Note: the PDK is modified. The flow below ran on IHP SG13G2 with a modified .lib file, in which the cells' delays, pin capacitances and power were randomly rescaled. The results are therefore not those of the original IHP SG13G2. The other PDK files (.lef, .gds, wire RC) are unchanged.

<file path="src/rtl/pipe_mux_stage.sv">
// ============================================================================
// pipe_mux_stage : N-way select mux fused with a registered stage and a
//                  2-entry skid buffer (registered in_ready, synchronous flush).
// Revision       : 1.0 - initial release
// ============================================================================
`default_nettype none

module pipe_mux_stage #(
    parameter int WIDTH  = 32,
    parameter int NUM_IN = 4,
    parameter int SEL_W  = 2
) (
    input  logic                    clk,
    input  logic                    reset,
    input  logic                    flush,
    input  logic [NUM_IN*WIDTH-1:0] in_data,
    input  logic [SEL_W-1:0]        sel,
    input  logic                    in_valid,
    output logic                    in_ready,
    output logic [WIDTH-1:0]        out_data,
    output logic [SEL_W-1:0]        out_sel,
    output logic                    out_valid,
    input  logic                    out_ready,
    output logic                    sel_err
);

    typedef enum logic [1:0] {
        EMPTY = 2'd0,
        ONE   = 2'd1,
        FULL  = 2'd2
    } state_t;

    state_t             state_q, state_d;
    logic [WIDTH-1:0]   main_data_q, main_data_d;
    logic [SEL_W-1:0]   main_sel_q, main_sel_d;
    logic [WIDTH-1:0]   skid_data_q, skid_data_d;
    logic [SEL_W-1:0]   skid_sel_q, skid_sel_d;
    logic               in_ready_q;
    logic               sel_err_q, sel_err_d;

    logic [WIDTH-1:0]   w_mux_word;
    logic               w_sel_hit;
    logic               w_accept;
    logic               w_pop;

    // Out-of-range selects fall back to input 0 and are flagged via w_sel_hit.
    always_comb begin
        w_mux_word = in_data[WIDTH-1:0];
        w_sel_hit  = 1'b0;
        for (int k = 0; k < NUM_IN; k++) begin
            if (sel == SEL_W'(k)) begin
                w_mux_word = in_data[k*WIDTH +: WIDTH];
                w_sel_hit  = 1'b1;
            end
        end
    end

    assign w_accept = in_valid && in_ready_q;
    assign w_pop    = (state_q != EMPTY) && out_ready;

    always_comb begin
        state_d     = state_q;
        main_data_d = main_data_q;
        main_sel_d  = main_sel_q;
        skid_data_d = skid_data_q;
        skid_sel_d  = skid_sel_q;
        sel_err_d   = w_accept && !w_sel_hit && !flush;
        if (flush) begin
            state_d = EMPTY;
        end else begin
            case (state_q)
                EMPTY: begin
                    if (w_accept) begin
                        state_d     = ONE;
                        main_data_d = w_mux_word;
                        main_sel_d  = sel;
                    end
                end
                ONE: begin
                    if (w_accept && w_pop) begin
                        main_data_d = w_mux_word;
                        main_sel_d  = sel;
                    end else if (w_accept) begin
                        state_d     = FULL;
                        skid_data_d = w_mux_word;
                        skid_sel_d  = sel;
                    end else if (w_pop) begin
                        state_d = EMPTY;
                    end
                end
                FULL: begin
                    if (w_pop) begin
                        state_d     = ONE;
                        main_data_d = skid_data_q;
                        main_sel_d  = skid_sel_q;
                    end
                end
                default: state_d = EMPTY;
            endcase
        end
    end

    always_ff @(posedge clk) begin
        if (reset) begin
            state_q     <= EMPTY;
            main_data_q <= '0;
            main_sel_q  <= '0;
            skid_data_q <= '0;
            skid_sel_q  <= '0;
            in_ready_q  <= 1'b1;
            sel_err_q   <= 1'b0;
        end else begin
            state_q     <= state_d;
            main_data_q <= main_data_d;
            main_sel_q  <= main_sel_d;
            skid_data_q <= skid_data_d;
            skid_sel_q  <= skid_sel_d;
            in_ready_q  <= (state_d != FULL);
            sel_err_q   <= sel_err_d;
        end
    end

    assign in_ready  = in_ready_q;
    assign out_valid = (state_q != EMPTY);
    assign out_data  = main_data_q;
    assign out_sel   = main_sel_q;
    assign sel_err   = sel_err_q;

endmodule

`default_nettype wire
</file>
<file path="config.mk">
export PLATFORM = ihp-sg13g2
export DESIGN_NAME = pipe_mux_stage
export DESIGN_NICKNAME = d
export VERILOG_FILES = /design/src/rtl/pipe_mux_stage.sv
export SDC_FILE = /design/constraint.sdc
export NUM_CORES = 1
export LEC_CHECK = 0
export BUFFER_PORTS_ARGS = -buffer_cell sg13g2_buf_4
export CORE_ASPECT_RATIO = 1.2
export CORE_MARGIN = 24
export CORE_UTILIZATION = 40
export CTS_CLUSTER_DIAMETER = 30
export DETAILED_ROUTE_END_ITERATION = 12
export LIB_FILES = /design/modified/sg13g2_stdcell_typ_1p20V_25C.lib
export PLACE_DENSITY = 0.74
export RECOVER_POWER = 100
export REMOVE_ABC_BUFFERS = 1
export SLEW_MARGIN = 20
export SYNTH_ARGS = -nofsm -noshare
export SYNTH_HDL_FRONTEND = slang
export SYNTH_SLANG_ARGS = --single-unit
</file>
<file path="constraint.sdc">
create_clock -name clk -period 1.9 [get_ports clk]
set_input_delay 0.285 -clock clk [delete_from_list [all_inputs] [get_ports clk]]
set_output_delay 0.285 -clock clk [all_outputs]
set_load 0.1 [all_outputs]
</file>
<file path="ihp-sg13g2_excerpts/config.mk">
# Excerpt of ihp-sg13g2/config.mk
# A value set with ?= is a default, which the design's own settings replace.
export DONT_USE_CELLS += \
sg13g2_lgcp_1 \
sg13g2_sighold \
sg13g2_slgcp_1 \
sg13g2_dfrbp_2
export IO_PLACER_V ?= Metal2
export IO_PLACER_H ?= Metal3
export CORE_MARGIN ?= 17.5
export PLACE_DENSITY ?= 0.65
export MIN_ROUTING_LAYER    ?= Metal2
export MAX_ROUTING_LAYER    ?= Metal5
</file>
<file path="ihp-sg13g2_excerpts/tech.lef">
# Excerpt of ihp-sg13g2/lef/sg13g2_tech.lef
LAYER Metal1
  TYPE ROUTING ;
  DIRECTION HORIZONTAL ;
  PITCH 0.42 ;
  WIDTH 0.16 ;
END Metal1
LAYER Metal2
  TYPE ROUTING ;
  DIRECTION VERTICAL ;
  PITCH 0.48 ;
  WIDTH 0.20 ;
END Metal2
LAYER Metal3
  TYPE ROUTING ;
  DIRECTION HORIZONTAL ;
  PITCH 0.42 ;
  WIDTH 0.20 ;
END Metal3
LAYER Metal4
  TYPE ROUTING ;
  DIRECTION VERTICAL ;
  PITCH 0.48 ;
  WIDTH 0.20 ;
END Metal4
LAYER Metal5
  TYPE ROUTING ;
  DIRECTION HORIZONTAL ;
  PITCH 0.42 ;
  WIDTH 0.20 ;
END Metal5
# Excerpt of ihp-sg13g2/lef/sg13g2_stdcell.lef
SITE CoreSite
  CLASS CORE ;
  SIZE 0.48 BY 3.78 ;
END CoreSite
</file>
<file path="ihp-sg13g2_excerpts/setRC.tcl">
# Excerpt of ihp-sg13g2/setRC.tcl
# kohm/um and pF/um, for estimates until the routed wires are extracted.
set_layer_rc -layer Metal2 -resistance 2.53519E-03 -capacitance 1.69121E-04
set_layer_rc -layer Metal3 -resistance 1.54329E-03 -capacitance 1.82832E-04
set_layer_rc -layer Metal4 -resistance 6.31424E-04 -capacitance 1.66454E-04
set_layer_rc -layer Metal5 -resistance 6.84051E-04 -capacitance 8.57431E-05
set_wire_rc -signal -resistance 2.07259E-03 -capacitance 1.73072E-04
set_wire_rc -clock -resistance 2.48603E-03 -capacitance 1.44812E-04
</file>
<file path="ihp-sg13g2_excerpts/modified/cells.lib">
/* Modified .lib (not the original IHP SG13G2 values) */
/* Excerpt of the modified library that the flow read. Cells: for some kinds of gate, the type with
   the most instances after synthesis of run 1. It also covers part of the worst setup path after
   layout of run 1. Some of that path's arcs have their delay table, with only the index points near
   the path's slews and loads. Where several tables fit an arc's edges, the slowest sets its delay;
   tables that set no delay on this path are left out. Further tables are examples, with their first
   few index points only. Other cells, attributes and tables are omitted. */
/* /design/modified/sg13g2_stdcell_typ_1p20V_25C.lib (modified) */
library (sg13g2_stdcell_typ_1p20V_25C) {
  delay_model : table_lookup;
  capacitive_load_unit (1,pf);
  leakage_power_unit : "1pW";
  time_unit : "1ns";
  voltage_unit : "1V";
  input_threshold_pct_fall : 50;
  input_threshold_pct_rise : 50;
  nom_voltage : 1.2;
  output_threshold_pct_fall : 50;
  output_threshold_pct_rise : 50;
  slew_lower_threshold_pct_fall : 20;
  slew_lower_threshold_pct_rise : 20;
  slew_upper_threshold_pct_fall : 80;
  slew_upper_threshold_pct_rise : 80;
  power_lut_template (POWER_7x7ds1) {
    variable_1 : input_transition_time;
    variable_2 : total_output_net_capacitance;
  }
  lu_table_template (TIMING_DELAY_7x7ds1) {
    variable_1 : input_net_transition;
    variable_2 : total_output_net_capacitance;
  }
  power_lut_template (passive_POWER_7x1ds1) {
    variable_1 : input_transition_time;
  }
  cell (sg13g2_a21o_1) {
    area : 12.7008;
    pin (X) {
      direction : "output";
      function : "((A1*A2)+B1)";
      timing () {
        related_pin : "A1";
        timing_sense : positive_unate;
        timing_type : combinational;
        when : "!B1";
        cell_fall (TIMING_DELAY_7x7ds1) {
          index_1 ("0.0186, 0.0966, 0.174, 0.3294");
          index_2 ("0.001, 0.0234, 0.039");
          values ( \
            "0.0892704, 0.151, 0.185638", \
            "0.118257, 0.180643, 0.215452", \
            "0.137743, 0.201839, 0.236912", \
            "0.166116, 0.23376, 0.269284" \
          );
        }
      }
    }
    pin (A1) {
      direction : "input";
      capacitance : 0.00217406;
    }
    pin (A2) {
      direction : "input";
      capacitance : 0.00224587;
    }
    pin (B1) {
      direction : "input";
      capacitance : 0.0021053;
    }
  }
  cell (sg13g2_a21oi_1) {
    area : 9.072;
    cell_leakage_power : 84.713;
    pin (Y) {
      direction : "output";
      function : "!((A1*A2)+B1)";
      timing () {
        related_pin : "A2";
        timing_sense : negative_unate;
        timing_type : combinational;
        cell_rise (TIMING_DELAY_7x7ds1) {
          index_1 ("0.0186, 0.0966");
          index_2 ("0.0234, 0.039, 0.0648");
          values ( \
            "0.180857, 0.268494, 0.413424", \
            "0.213048, 0.300821, 0.445701" \
          );
        }
      }
    }
    pin (A1) {
      direction : "input";
      capacitance : 0.00241114;
    }
    pin (A2) {
      direction : "input";
      capacitance : 0.00243959;
    }
    pin (B1) {
      direction : "input";
      capacitance : 0.00230263;
    }
  }
  cell (sg13g2_and2_1) {
    area : 9.072;
    cell_leakage_power : 141.738;
    pin (X) {
      direction : "output";
      function : "(A*B)";
      timing () {
        related_pin : "A";
        timing_sense : positive_unate;
        timing_type : combinational;
        cell_rise (TIMING_DELAY_7x7ds1) {
          index_1 ("0.0186, 0.0966, 0.174");
          index_2 ("0.001, 0.0234, 0.039");
          values ( \
            "0.0590048, 0.120223, 0.159119", \
            "0.0876536, 0.149738, 0.188566", \
            "0.106454, 0.169274, 0.208303" \
          );
        }
      }
    }
    pin (A) {
      direction : "input";
      capacitance : 0.0019832;
    }
    pin (B) {
      direction : "input";
      capacitance : 0.00197817;
    }
  }
  cell (sg13g2_buf_1) {
    area : 7.2576;
    cell_leakage_power : 59.5712;
    pin (X) {
      direction : "output";
      function : "A";
      timing () {
        related_pin : "A";
        timing_sense : positive_unate;
        timing_type : combinational;
        cell_rise (TIMING_DELAY_7x7ds1) {
          index_1 ("0.0966, 0.174, 0.3294");
          index_2 ("0.0234, 0.039");
          values ( \
            "0.134305, 0.173588", \
            "0.153701, 0.192909", \
            "0.182434, 0.221567" \
          );
        }
      }
    }
    pin (A) {
      direction : "input";
      capacitance : 0.00228602;
    }
  }
  cell (sg13g2_dfrbpq_1) {
    area : 48.9888;
    cell_leakage_power : 520.726;
    pin (Q) {
      direction : "output";
      function : "IQ";
      timing () {
        related_pin : "CLK";
        timing_sense : non_unate;
        timing_type : rising_edge;
        cell_fall (TIMING_DELAY_7x7ds1) {
          index_1 ("0.0186, 0.0966");
          index_2 ("0.001, 0.0234");
          values ( \
            "0.148114, 0.200753", \
            "0.184218, 0.236979" \
          );
        }
      }
    }
    pin (CLK) {
      direction : "input";
      capacitance : 0.00210496;
      internal_power () {
        rise_power (passive_POWER_7x1ds1) {
          index_1 ("0.0186, 0.0966");
          values ( \
            "0.0157969, 0.0152445" \
          );
        }
      }
    }
    pin (D) {
      direction : "input";
      capacitance : 0.00107891;
    }
    pin (RESET_B) {
      direction : "input";
      capacitance : 0.00386586;
    }
    ff (IQ,IQN) {
      clear : "RESET_B'";
      clocked_on : "CLK";
      next_state : "D";
    }
  }
  cell (sg13g2_inv_1) {
    area : 5.4432;
    cell_leakage_power : 73.0837;
    pin (Y) {
      direction : "output";
      function : "!(A)";
      timing () {
        related_pin : "A";
        timing_sense : negative_unate;
        timing_type : combinational;
        cell_rise (TIMING_DELAY_7x7ds1) {
          index_1 ("0.0186, 0.0966, 0.174");
          index_2 ("0.001, 0.0234");
          values ( \
            "0.0197421, 0.081501", \
            "0.0382401, 0.122284", \
            "0.0474809, 0.154589" \
          );
        }
      }
    }
    pin (A) {
      direction : "input";
      capacitance : 0.00212191;
    }
  }
  cell (sg13g2_mux2_1) {
    area : 18.144;
    pin (X) {
      direction : "output";
      function : "(!S*A0)+(S*A1)";
      timing () {
        related_pin : "S";
        timing_sense : negative_unate;
        timing_type : combinational;
        when : "(A0 * !A1)";
        cell_fall (TIMING_DELAY_7x7ds1) {
          index_1 ("0.0966, 0.174, 0.3294");
          index_2 ("0.001, 0.0234");
          values ( \
            "0.134154, 0.185638", \
            "0.150747, 0.202139", \
            "0.17455, 0.226015" \
          );
        }
      }
    }
    pin (A0) {
      direction : "input";
      capacitance : 0.00208541;
    }
    pin (A1) {
      direction : "input";
      capacitance : 0.00216346;
    }
    pin (S) {
      direction : "input";
      capacitance : 0.00378773;
    }
  }
  cell (sg13g2_mux4_1) {
    area : 38.1024;
    cell_leakage_power : 464.975;
    pin (X) {
      direction : "output";
      function : "(A0*(!S0*!S1))+(A1*(S0*!S1))+(A2*(!S0*S1))+(A3*(S0*S1))";
      internal_power () {
        related_pin : "S1";
        rise_power (POWER_7x7ds1) {
          index_1 ("0.0186, 0.0966");
          index_2 ("0.001, 0.0234");
          values ( \
            "0.0119727, 0.0124544", \
            "0.0124451, 0.0130286" \
          );
        }
      }
    }
    pin (A0) {
      direction : "input";
      capacitance : 0.0020868;
    }
    pin (A1) {
      direction : "input";
      capacitance : 0.00206981;
    }
    pin (A2) {
      direction : "input";
      capacitance : 0.00208579;
    }
    pin (A3) {
      direction : "input";
      capacitance : 0.00213211;
    }
    pin (S0) {
      direction : "input";
      capacitance : 0.00618659;
    }
    pin (S1) {
      direction : "input";
      capacitance : 0.00376354;
    }
  }
  cell (sg13g2_nand2_1) {
    area : 7.2576;
    cell_leakage_power : 49.5598;
    pin (Y) {
      direction : "output";
      function : "!(A*B)";
      internal_power () {
        related_pin : "B";
        rise_power (POWER_7x7ds1) {
          index_1 ("0.0186, 0.0966, 0.174");
          index_2 ("0.001, 0.0234");
          values ( \
            "0.00239769, 0.00257904", \
            "0.00221017, 0.00241171", \
            "0.00235317, 0.00233591" \
          );
        }
      }
    }
    pin (A) {
      direction : "input";
      capacitance : 0.0023376;
    }
    pin (B) {
      direction : "input";
      capacitance : 0.00241228;
    }
  }
  cell (sg13g2_nand3b_1) {
    area : 12.7008;
    pin (Y) {
      direction : "output";
      function : "!(!A_N*B*C)";
      timing () {
        related_pin : "A_N";
        timing_sense : positive_unate;
        timing_type : combinational;
        cell_fall (TIMING_DELAY_7x7ds1) {
          index_1 ("0.0186, 0.0966, 0.174");
          index_2 ("0.001, 0.0234");
          values ( \
            "0.0639644, 0.179808", \
            "0.0904756, 0.206335", \
            "0.106791, 0.222713" \
          );
        }
      }
    }
    pin (A_N) {
      direction : "input";
      capacitance : 0.00180027;
    }
    pin (B) {
      direction : "input";
      capacitance : 0.0024082;
    }
    pin (C) {
      direction : "input";
      capacitance : 0.00242177;
    }
  }
  cell (sg13g2_nor2_1) {
    area : 7.2576;
    cell_leakage_power : 60.5342;
    pin (Y) {
      direction : "output";
      function : "!(A+B)";
      timing () {
        related_pin : "A";
        timing_sense : negative_unate;
        timing_type : combinational;
        cell_rise (TIMING_DELAY_7x7ds1) {
          index_1 ("0.0186, 0.0966");
          index_2 ("0.001, 0.0234, 0.039");
          values ( \
            "0.0318804, 0.131417, 0.199649", \
            "0.0498641, 0.15507, 0.223532" \
          );
        }
      }
    }
    pin (A) {
      direction : "input";
      capacitance : 0.00249336;
    }
    pin (B) {
      direction : "input";
      capacitance : 0.00239363;
    }
  }
  cell (sg13g2_o21ai_1) {
    area : 9.072;
    cell_leakage_power : 72.1848;
    pin (Y) {
      direction : "output";
      function : "!((A1+A2)*B1)";
      timing () {
        related_pin : "A1";
        timing_sense : negative_unate;
        timing_type : combinational;
        cell_rise (TIMING_DELAY_7x7ds1) {
          index_1 ("0.0186, 0.0966, 0.174");
          index_2 ("0.001, 0.0234, 0.039");
          values ( \
            "0.05481, 0.183374, 0.271407", \
            "0.0781856, 0.209946, 0.298211", \
            "0.0933849, 0.232687, 0.321275" \
          );
        }
      }
    }
    pin (A1) {
      direction : "input";
      capacitance : 0.00273096;
    }
    pin (A2) {
      direction : "input";
      capacitance : 0.00270589;
    }
    pin (B1) {
      direction : "input";
      capacitance : 0.0025998;
    }
  }
  cell (sg13g2_or2_1) {
    area : 9.072;
    cell_leakage_power : 118.342;
    pin (X) {
      direction : "output";
      function : "(A+B)";
      timing () {
        related_pin : "A";
        timing_sense : positive_unate;
        timing_type : combinational;
        cell_rise (TIMING_DELAY_7x7ds1) {
          index_1 ("0.0186, 0.0966");
          index_2 ("0.001, 0.0234");
          values ( \
            "0.064258, 0.139469", \
            "0.106625, 0.182432" \
          );
        }
      }
    }
    pin (A) {
      direction : "input";
      capacitance : 0.00175281;
    }
    pin (B) {
      direction : "input";
      capacitance : 0.00163096;
    }
  }
  cell (sg13g2_tiehi) {
    area : 7.2576;
    cell_leakage_power : 59.2274;
    pin (L_HI) {
      direction : "output";
      function : "1";
    }
  }
}
</file>
(results with the modified .lib)
Yosys cells after proc, flatten, opt, wreduce, memory -nomap -nowiden:

Cells that the tools add are included.
W data, S select, Z words.

* flip-flop bits (word level): 72
* bits in latches: 0
* bits in writable memories: 0
* bits in read-only memories: 0
* input port bits: 135
* output and inout port bits: 37
* word-level logic and storage cells: 53
* memories: 0

* $add $sub $neg: 0
* multipliers: 0
* div/mod/pow operators: 0
* magnitude comparators: 0
* eq/ne operators: 9
* shift operators: 0
* muxes and demuxes: 22
* bitwise gates (word level): 2
* reduce and logical (&&, ||, !) cells: 13

Operators by type and width (number)
* $mux W32: 6
* $pmux W32 S3: 1
* $mux W2: 9
* $pmux W2 S3: 2
* $ne A2 B2 Y1 const B: 4
* $eq A2 B2 Y1 const B: 3
* $logic_and A1 B1 Y1: 5
* $reduce_and A5 Y1: 1
* $eq A2 B1 Y1 const B: 2
* $logic_not A2 Y1: 2
* $mux W1: 4
* $reduce_and A4 Y1: 1
* $reduce_bool A3 Y1: 1
* $logic_not A1 Y1: 2
* $not A1 Y1: 2
* $reduce_bool A2 Y1: 1

Logic depth before layout (Yosys ltp):

Gate-level depths: netlist of run 1.

* depth after elaboration: 8
* mapped depth: 7
* gate-level depth less buffers: 4

Worst setup path before layout of run 1:

Ideal clock, no wire load.

* path kind: reg2reg
* start point: register in_ready_q, in the netlist in_ready
* end point: register main_data_q[25], in the netlist out_data[25]
* setup time: 0.130 ns
* arrival time: 1.138 ns
* data required time: 1.770 ns
* path slack: 0.632 ns
* cell stages (with the launch flop): 8
* buffers on the path: 3
* period minus slack after synthesis: 1.268 ns
* path through: dfrbpq_1 > nand3b_1 > buf_4 > a21o_1 > or2_1 > buf_8 > buf_16 > a221oi_1

* word-level cells in the longest chain between the ends: 4
* elaborated cells between the ends (all ways): 5
* those cells by class: eq/ne (2); reduce/logical (3)

Ends and longest elaborated chain
* start, declared: line 38 `logic in_ready_q;`
* start signal, assigned: line 118 `in_ready_q <= (state_d != FULL);`
* $logic_and A1 B1 Y1 *: line 58 `assign w_accept = in_valid && in_ready_q;`
* $logic_and A1 B1 Y1: line 80 `if (w_accept && w_pop) begin`
* $ne A2 B2 Y1 (no source line)
* $reduce_and A5 Y1 (no source line) *
* end signal, assigned: line 114 `main_data_q <= main_data_d;`
* end, declared: line 34 `logic [WIDTH-1:0] main_data_q, main_data_d;`

Every way passes the cells marked *; elsewhere a longest branch is shown, timed or not.
A chain may end at the register's enable or synchronous reset.

Worst setup path in the final report of run 1:

* start point: register state_q[1]
* end point: register main_sel_q[1], in the netlist out_sel[1]

* word-level cells in the longest chain between the ends: 5
* elaborated cells between the ends (all ways): 12
* those cells by class: eq/ne (5); mux (1); reduce/logical (6)

Ends and longest elaborated chain
* start, declared: line 33 `state_t state_q, state_d;`
* start signal, assigned: line 113 `state_q <= state_d;`
* $reduce_bool A2 Y1: line 59 `assign w_pop = (state_q != EMPTY) && out_ready;`
* $logic_and A1 B1 Y1: line 59
* $logic_and A1 B1 Y1: line 80
* $ne A2 B2 Y1 (no source line)
* $reduce_and A5 Y1 (no source line)
* end signal, assigned: line 115 `main_sel_q <= main_sel_d;`
* end, declared: line 35 `logic [SEL_W-1:0] main_sel_q, main_sel_d;`

Parallel ways exist; a longest one is shown, timed or not.

The excerpt's cells in the synthesized netlist of run 1:

Instances and area
* nand2_1: number 72, area of all instances 522.5 µm²
* dfrbpq_1: number 71, area of all instances 3478.2 µm²
* a21oi_1: number 38, area of all instances 344.7 µm²
* o21ai_1: number 33, area of all instances 299.4 µm²
* nor2_1: number 33, area of all instances 239.5 µm²
* mux4_1: number 32, area of all instances 1219.3 µm²
* buf_1: number 25, area of all instances 181.4 µm²
* mux2_1: number 3, area of all instances 54.4 µm²
* or2_1: number 3, area of all instances 27.2 µm²
* inv_1: number 2, area of all instances 10.9 µm²
* a21o_1: number 1, area of all instances 12.7 µm²
* nand3b_1: number 1, area of all instances 12.7 µm²
* and2_1: number 1, area of all instances 9.1 µm²
* tiehi: number 1, area of all instances 7.3 µm²
* other types (12): number 98, area of all instances 1212.0 µm²
* all cells: number 414, area of all instances 7631.4 µm²

Slew, load and delay along the final worst setup path of run 1:

With extracted wires. A load is pins plus wire; the timer also models wire resistance, so a delay can differ from the table's value at that load.

* path kind: reg2reg
* launch clock arrival: 0.2591 ns

Arc by arc
* dfrbpq_1: arc CLK to Q, transitions rise to fall, wire delay to the input 0.0000 ns, slew at the input 0.0231 ns, fanout 5, output load 0.0163 pF, arc delay 0.1860 ns, arrival at the output 0.4451 ns
* nand3b_1: arc A_N to Y, transitions fall to fall, wire delay to the input 0.0003 ns, slew at the input 0.0557 ns, fanout 6, output load 0.0211 pF, arc delay 0.1806 ns, arrival at the output 0.6260 ns
* a21o_1: arc A1 to X, transitions fall to fall, wire delay to the input 0.0002 ns, slew at the input 0.1635 ns, fanout 3, output load 0.0123 pF, arc delay 0.1673 ns, arrival at the output 0.7934 ns
* a21oi_1: arc A2 to Y, transitions fall to rise, wire delay to the input 0.0001 ns, slew at the input 0.0530 ns, fanout 7, output load 0.0366 pF, arc delay 0.2690 ns, arrival at the output 1.0626 ns
* buf_1: arc A to X, transitions rise to rise, wire delay to the input 0.0004 ns, slew at the input 0.3102 ns, fanout 8, output load 0.0296 pF, arc delay 0.1941 ns, arrival at the output 1.2571 ns
* buf_1: arc A to X, transitions rise to rise, wire delay to the input 0.0008 ns, slew at the input 0.1152 ns, fanout 8, output load 0.0338 pF, arc delay 0.1648 ns, arrival at the output 1.4227 ns
* mux2_1: arc S to X, transitions rise to fall, wire delay to the input 0.0006 ns, slew at the input 0.1292 ns, fanout 1, output load 0.0018 pF, arc delay 0.1430 ns, arrival at the output 1.5663 ns

* arrival time: 1.5664 ns
* data required time: 2.0482 ns
* path slack: 0.4818 ns

(results with the modified .lib)
==> impl_metrics.yaml, run 1 <==
outcome:
  status: "finished with violations"
  violations: "max-fanout violations"
floorplanning:
  coreArea_mm2: 0.0185
  chipWidth_um: 174
  fp-row-count: 39
  io_pins: 172
  taps: 0
  dieArea_mm2: 0.0347
  start_util: 0.412
  die_y_um: 199
critical_path:
  reg2reg_to: "out_sel[1]"
  crit_buf_inv: 2
  r2r_cells: 6
  crit_chain: "nand3b_1, a21o_1, a21oi_1, buf_1, buf_1, mux2_1"
  worst-path-max-fanout: 8
  reg2reg_slack_ps: 480
  path_delay_family: "compound AO/OA/AOI/OAI gates"
  slowest_delay_ps: 270
  cp_data_required_time_ps: 2050
  critPathArrivalTime_ps: 1570
  reg2reg_from: "state_q[1]"
  cp-start-kind: "flip-flop"
  slowest_stage: "a21oi_1"
  crit_start: "state_q[1]"
  end_kind: "flip-flop"
  path_depth: 6
  path_common_cell: "buf_1"
  crit_end: "out_sel[1]"
  criticalPathCategory: "flip-flop to flip-flop"
clocking:
  cts_buffer_depth: 2
  cts_resized: 0
  numClockSinks: 71
  htreeDepth: 4
  clk_pin_slew_ps: 20
  insertion_delay_ps: 260
  hold_buffers: 0
  cts_root_buf: "buf_8"
  cts_tree: "done"
  cts_setup_buffers: 0
  numCtsBuffers: 17
final_layout:
  final_common_cell: "buf_4"
  antennaDiodeCount: 0
  layout_common_cells: "134 x buf_4, 104 x buf_1, 72 x nand2_1, 71 x dfrbpq_1, 71 x tiehi"
  syn_to_final_growth_pct: 45.1
  drive_above_1_share: 0.219
  fin_cells: 693
  final_nets: 821
routing:
  viasPerCell: 5.58
  drc: 0
  ant_nets: 0
  drt_iter0_markers: 182
  post_drt_wl_per_cell_um: 28.6
  firstDrtPassIters: 4
  vias: 3870
  routed_wl_mm: 19.8
global_route:
  antenna_found_initial: 0
  grt_max_degree: 17
  grt_pass1_wl_mm: 29.2
  track_usage: 0.0760
  grt_overflow: 0
  grt_pass1_vias: 4028
synthesis:
  synthCells: 414
  ys_warn_count: 1
  avgSynthCellArea_um2: 18.4
  ys_seq_area_frac: 0.456
  synth.distinct_cells: 26
  syn_area_mm2: 0.00763
  synth_area_leader_cell: "dfrbpq_1"
  ys_ff_latch: 71
  synth.area.top_cells: "dfrbpq_1 46%, mux4_1 16%, nand2_1 6.8%"
  yosys.area.top_type_share: 0.456
pwr:
  p_per_area_mw_per_mm2: 526
  ir_drop_mv: 15.8
  p_leak_nw: 515
timing:
  rsz0062_at_grt: "no"
  finalSetupTns_ps: 0
  period_share: 0.746
  drv_fanout: 1
  fin_skew_ps: 3.65
  drv_slew: 0
  finalHoldViolations: 0
  fin_crit_ps: 1420
  fmax_mhz: 705
  worst_pin_slew_ps: 417
  setup_viol: 0
  slew_headroom: 0.834
placed_design:
  port_buffers: 170
  place_inst: 667
  gp_congestion: 0.577
  dpl.hpwl_mm: 17.0
job:
  drv_cap: 0
min_path:
  min_path_type: "input pin to flip-flop"
==> per-stage QoR <==
| stage | setup slack (ps) | utilization | area, um^2 | hold WS [ps] | power, mW |
|---|---|---|---|---|---|
| final | 482 | 0.597 | 11100 | 154 | 5.82 |
| after global routing | 325 | 0.597 | 11100 | 127 | 5.96 |
| after CTS | 563 | 0.613 | 11400 | 136 | 5.91 |
| after detailed placement | 448 | 0.569 | 10600 | 256 | 3.91 |
| after global placement | 543 | 0.569 | 10600 | 252 | 3.89 |
| after floorplan | 263 | - | 7620 | 242 | 3.53 |
==> registers in the layout (all words and copies together) (netlist names) <==
name and count:
out_data 32, skid_sel_q 2, skid_data_q 32, out_sel 2, in_ready 1, state_q 2
==> power breakdown <==
group	total [mW]	internal, mW	switching, mW
logic	0.783	0.383	0.401
clock network	2.00	1.53	0.467
registers	3.04	3.02	0.0231
==> area by class of cell <==
| cell class | instances | area [um^2] |
|---|---|---|
| clock buffers | 26 | 815 |
| fillers | 960 | 7460 |
| inverters | 2 | 10.9 |
| multi-input cells | 292 | 3610 |
| flip-flops and latches | 71 | 3480 |
| tie cells | 72 | 523 |
| repair buffers | 230 | 2640 |
==> per-layer routing <==
layer   vias to the layer above  GRT usage  wire length (um)
Metal5                        -          0                 0
Metal4                        0          0               567
Metal3                      113      0.120              8560
Metal2                     1698      0.193             10700
Metal1                     2059          -                 -
==> cells in the mapped netlist <==
cell type / number
a21o_1: 1
a21oi_1: 38
a221oi_1: 32
and2_1: 1
buf_1: 25
buf_16: 3
buf_2: 15
buf_4: 3
buf_8: 1
dfrbpq_1: 71
inv_1: 2
mux2_1: 3
mux4_1: 32
nand2_1: 72
nand2b_1: 35
nand3b_1: 1
nor2_1: 33
nor2b_1: 3
nor3_1: 2
nor4_1: 1
o21ai_1: 33
or2_1: 3
or3_1: 1
or4_1: 1
tiehi: 1
tielo: 1
==> how the worst min path moves through the flow <==
stage	start	end	slack [ps]	depth (start not counted)
final	out_ready	state_q[1]	150	2
after global routing	out_ready	state_q[1]	130	2
after CTS	out_ready	state_q[1]	140	2
after detailed placement	skid_data_q[18]	skid_data_q[18]	260	2
after global placement	skid_data_q[18]	skid_data_q[18]	250	2
after floorplan	skid_data_q[0]	skid_data_q[0]	240	2
==> logic make-up (layout without fill, tap and decap cells) <==
logic type / count (synthesis) / after routing / share of synthesized area
mux: 35 / 35 / 0.167
buf+inv: 49 / 258 / 0.0697
compound gates: 104 / 104 / 0.147
simple gates: 153 / 153 / 0.159
flops: 71 / 71 / 0.456
other cells: 2 / 72 / 0.00190
Note: power is estimated with default switching activity, not from simulation.
==> run 2: changes to the inputs <==
Settings changed: PLACE_DENSITY 0.74 to 0.77.
Clock period 1.9 ns to 1.15 ns, I/O delays scaled along.
(results with the modified .lib)
==> run 2 against run 1 <==
  * The flow still finishes with violations (max-fanout violations)
  * Cell count grew 2.6%
  * Non-clock buffer count up 18
  * Combinational power grew 84%
  * Design area is 5.5% higher
  * Wire length increased by 2.5%
  * Die area is the same
  * Sequential share of layout area shrank 1.6 points
  * Flip-flop and latch count unchanged
  * Count of clock-buffer cells in the layout unchanged
  * Worst setup slack lost 450 ps
  * Total power rose by 68%
  * Global-route usage grew 0.15 points
  * Critical path type unchanged
  * Largest cell class unchanged
  * Highest routed layer unchanged
==> impl_metrics.yaml, run 2 (synthesized netlist as in run 1, its figures left out) <==
timing:
  worst_pin_slew_ps: 189
  drv_slew: 0
  drv_fanout: 1
  setup_viol: 0
  finalHoldViolations: 0
  rsz0062_at_grt: "yes"
  worst_slack_ps: 30.6
  hold_ws_ps: 46.2
  fmax_mhz: 893
  slew_headroom: 0.925
  period_share: 0.973
  fin_skew_ps: 9.03
  fin_crit_ps: 1120
floorplanning:
  taps: 0
  dieArea_mm2: 0.0347
  chipWidth_um: 174
  io_pins: 172
  start_util: 0.412
  coreArea_mm2: 0.0185
  fp-row-count: 39
  die_y_um: 199
routing:
  drt_iter0_markers: 246
  wl_metal3_mm: 8.58
  dr_wl_metal4_um: 310
  routed_wl_mm: 20.3
  ant_nets: 0
  highest_layer: "Metal4"
  post_drt_wl_per_cell_um: 28.5
  metal2_length_mm: 11.4
  vias: 3840
  viasPerCell: 5.40
  drc: 0
  firstDrtPassIters: 4
critical_path:
  critPathArrivalTime_ps: 1240
  reg2reg_from: "state_q[1]"
  cp-start-kind: "flip-flop"
  slowest_delay_ps: 180
  cp_data_required_time_ps: 1270
  end_kind: "flip-flop"
  reg2reg_slack_ps: 30
  crit_chain: "nand3b_1, a21o_1, or2_1, buf_8, buf_1, a221oi_1"
  slowest_stage: "dfrbpq_2"
  criticalPathCategory: "flip-flop to flip-flop"
  crit_start: "state_q[1]"
  worst-path-max-fanout: 7
placed_design:
  port_buffers: 170
  gp_congestion: 0.593
  dpl_worst_slack_ps: -0.248
  dpl.hpwl_mm: 16.9
final_layout:
  final_common_cell: "buf_4"
  antennaDiodeCount: 0
  multi_input_area_mm2: 0.00363
  syn_to_final_growth_pct: 53.1
  drive_above_1_share: 0.312
  ff_latch_area_mm2: 0.00348
  nFillCells: 894
  final_nets: 839
  layout_common_cells: "176 x buf_4, 72 x nand2_1, 71 x tiehi, 69 x dfrbpq_1, 58 x buf_1"
clocking:
  cts_root_buf: "buf_8"
  cts_tree: "done"
  cts_buffer_depth: 2
  clk_pin_slew_ps: 20
  numClockSinks: 71
  htreeDepth: 4
  numCtsBuffers: 17
  insertion_delay_ps: 260
  hold_buffers: 0
pwr:
  combPwrFrac: 0.147
  p_leak_nw: 490
  ir_drop_mv: 17.6
  power_switching_mw: 1.51
  p_sw_frac: 0.154
  clockPowerShare: 0.339
  seqPwrFrac: 0.514
  p_per_area_mw_per_mm2: 838
  intPower_mw: 8.28
outcome:
  violations: "max-fanout violations"
  status: "finished with violations"
min_path:
  worstHoldStart: "out_ready"
  min_path_type: "input pin to flip-flop"
global_route:
  grt_pass1_wl_mm: 29.8
  grt_overflow: 0
  grt_max_degree: 17
  track_usage: 0.0776
  grt_pass1_vias: 4078
  antenna_found_initial: 0
job:
  drv_cap: 0
==> run 2: cell count changes in the layout (fill, tap and decap cells not counted), sizes merged <==
cell	previous run	this run
buf	256	274
==> run 2: timing repair <==
action | 4_1_cts | 5_1_grt
resized for setup | 0 | 24
setup endpoints to repair | 0 | 45
setup buffers | 0 | 15
==> run 2: power by group through the flow <==
| stage | Clock, mW | Combinational [mW] | Sequential [mW] |
|---|---|---|---|
| 2_1_floorplan | 0 | 0.429 | 5.40 |
| 3_3_place_gp | 0 | 1.37 | 5.06 |
| 3_5_place_dp | 0 | 1.39 | 5.07 |
| 4_1_cts | 3.36 | 1.40 | 5.03 |
| 5_1_grt | 3.47 | 1.52 | 5.04 |
| 6_report | 3.32 | 1.44 | 5.03 |
==> run 2: through the flow <==
step	util	instance area, um^2	total power [mW]	setup TNS [ps]	instances
global route	0.630	11700	10.0	-855	711
floorplan	-	7620	5.83	-30460	437
detailed placement	0.572	10600	6.46	-0.248	670
CTS	0.616	11400	9.79	0	696
global placement	0.572	10600	6.43	0	670
finish	0.630	11700	9.79	0	711
==> run 2: critical path, delay by kind of cell (launching register included) <==
kind,cells,cell delay [ps]
buf+inv,2,170
simple gates,2,340
compound gates,2,290
flops,1,180
==> run 2: metal layers <==
metal / track usage / vias up
Metal3: 0.121 / 58
Metal4: 0.000778 / 0
Metal2: 0.198 / 1689
Metal5: 0 / -
Metal1: - / 2093
==> run 2: layout make-up <==
cell class,count,share of cell area
Sequential cell,71,0.298
Clock buffer,26,0.0697
Timing Repair Buffer,248,0.276
Inverter,2,0.000932
Multi-Input combinational cell,292,0.311
Tie cell,72,0.0447
==> run 2: final timing paths <==
| kind | cells after the start | end |
|---|---|---|
| max | 6 | out_data[5] |
| min reg2reg | 2 | skid_data_q[16] |
| max reg2reg | 6 | out_data[5] |
| min | 2 | state_q[1] |
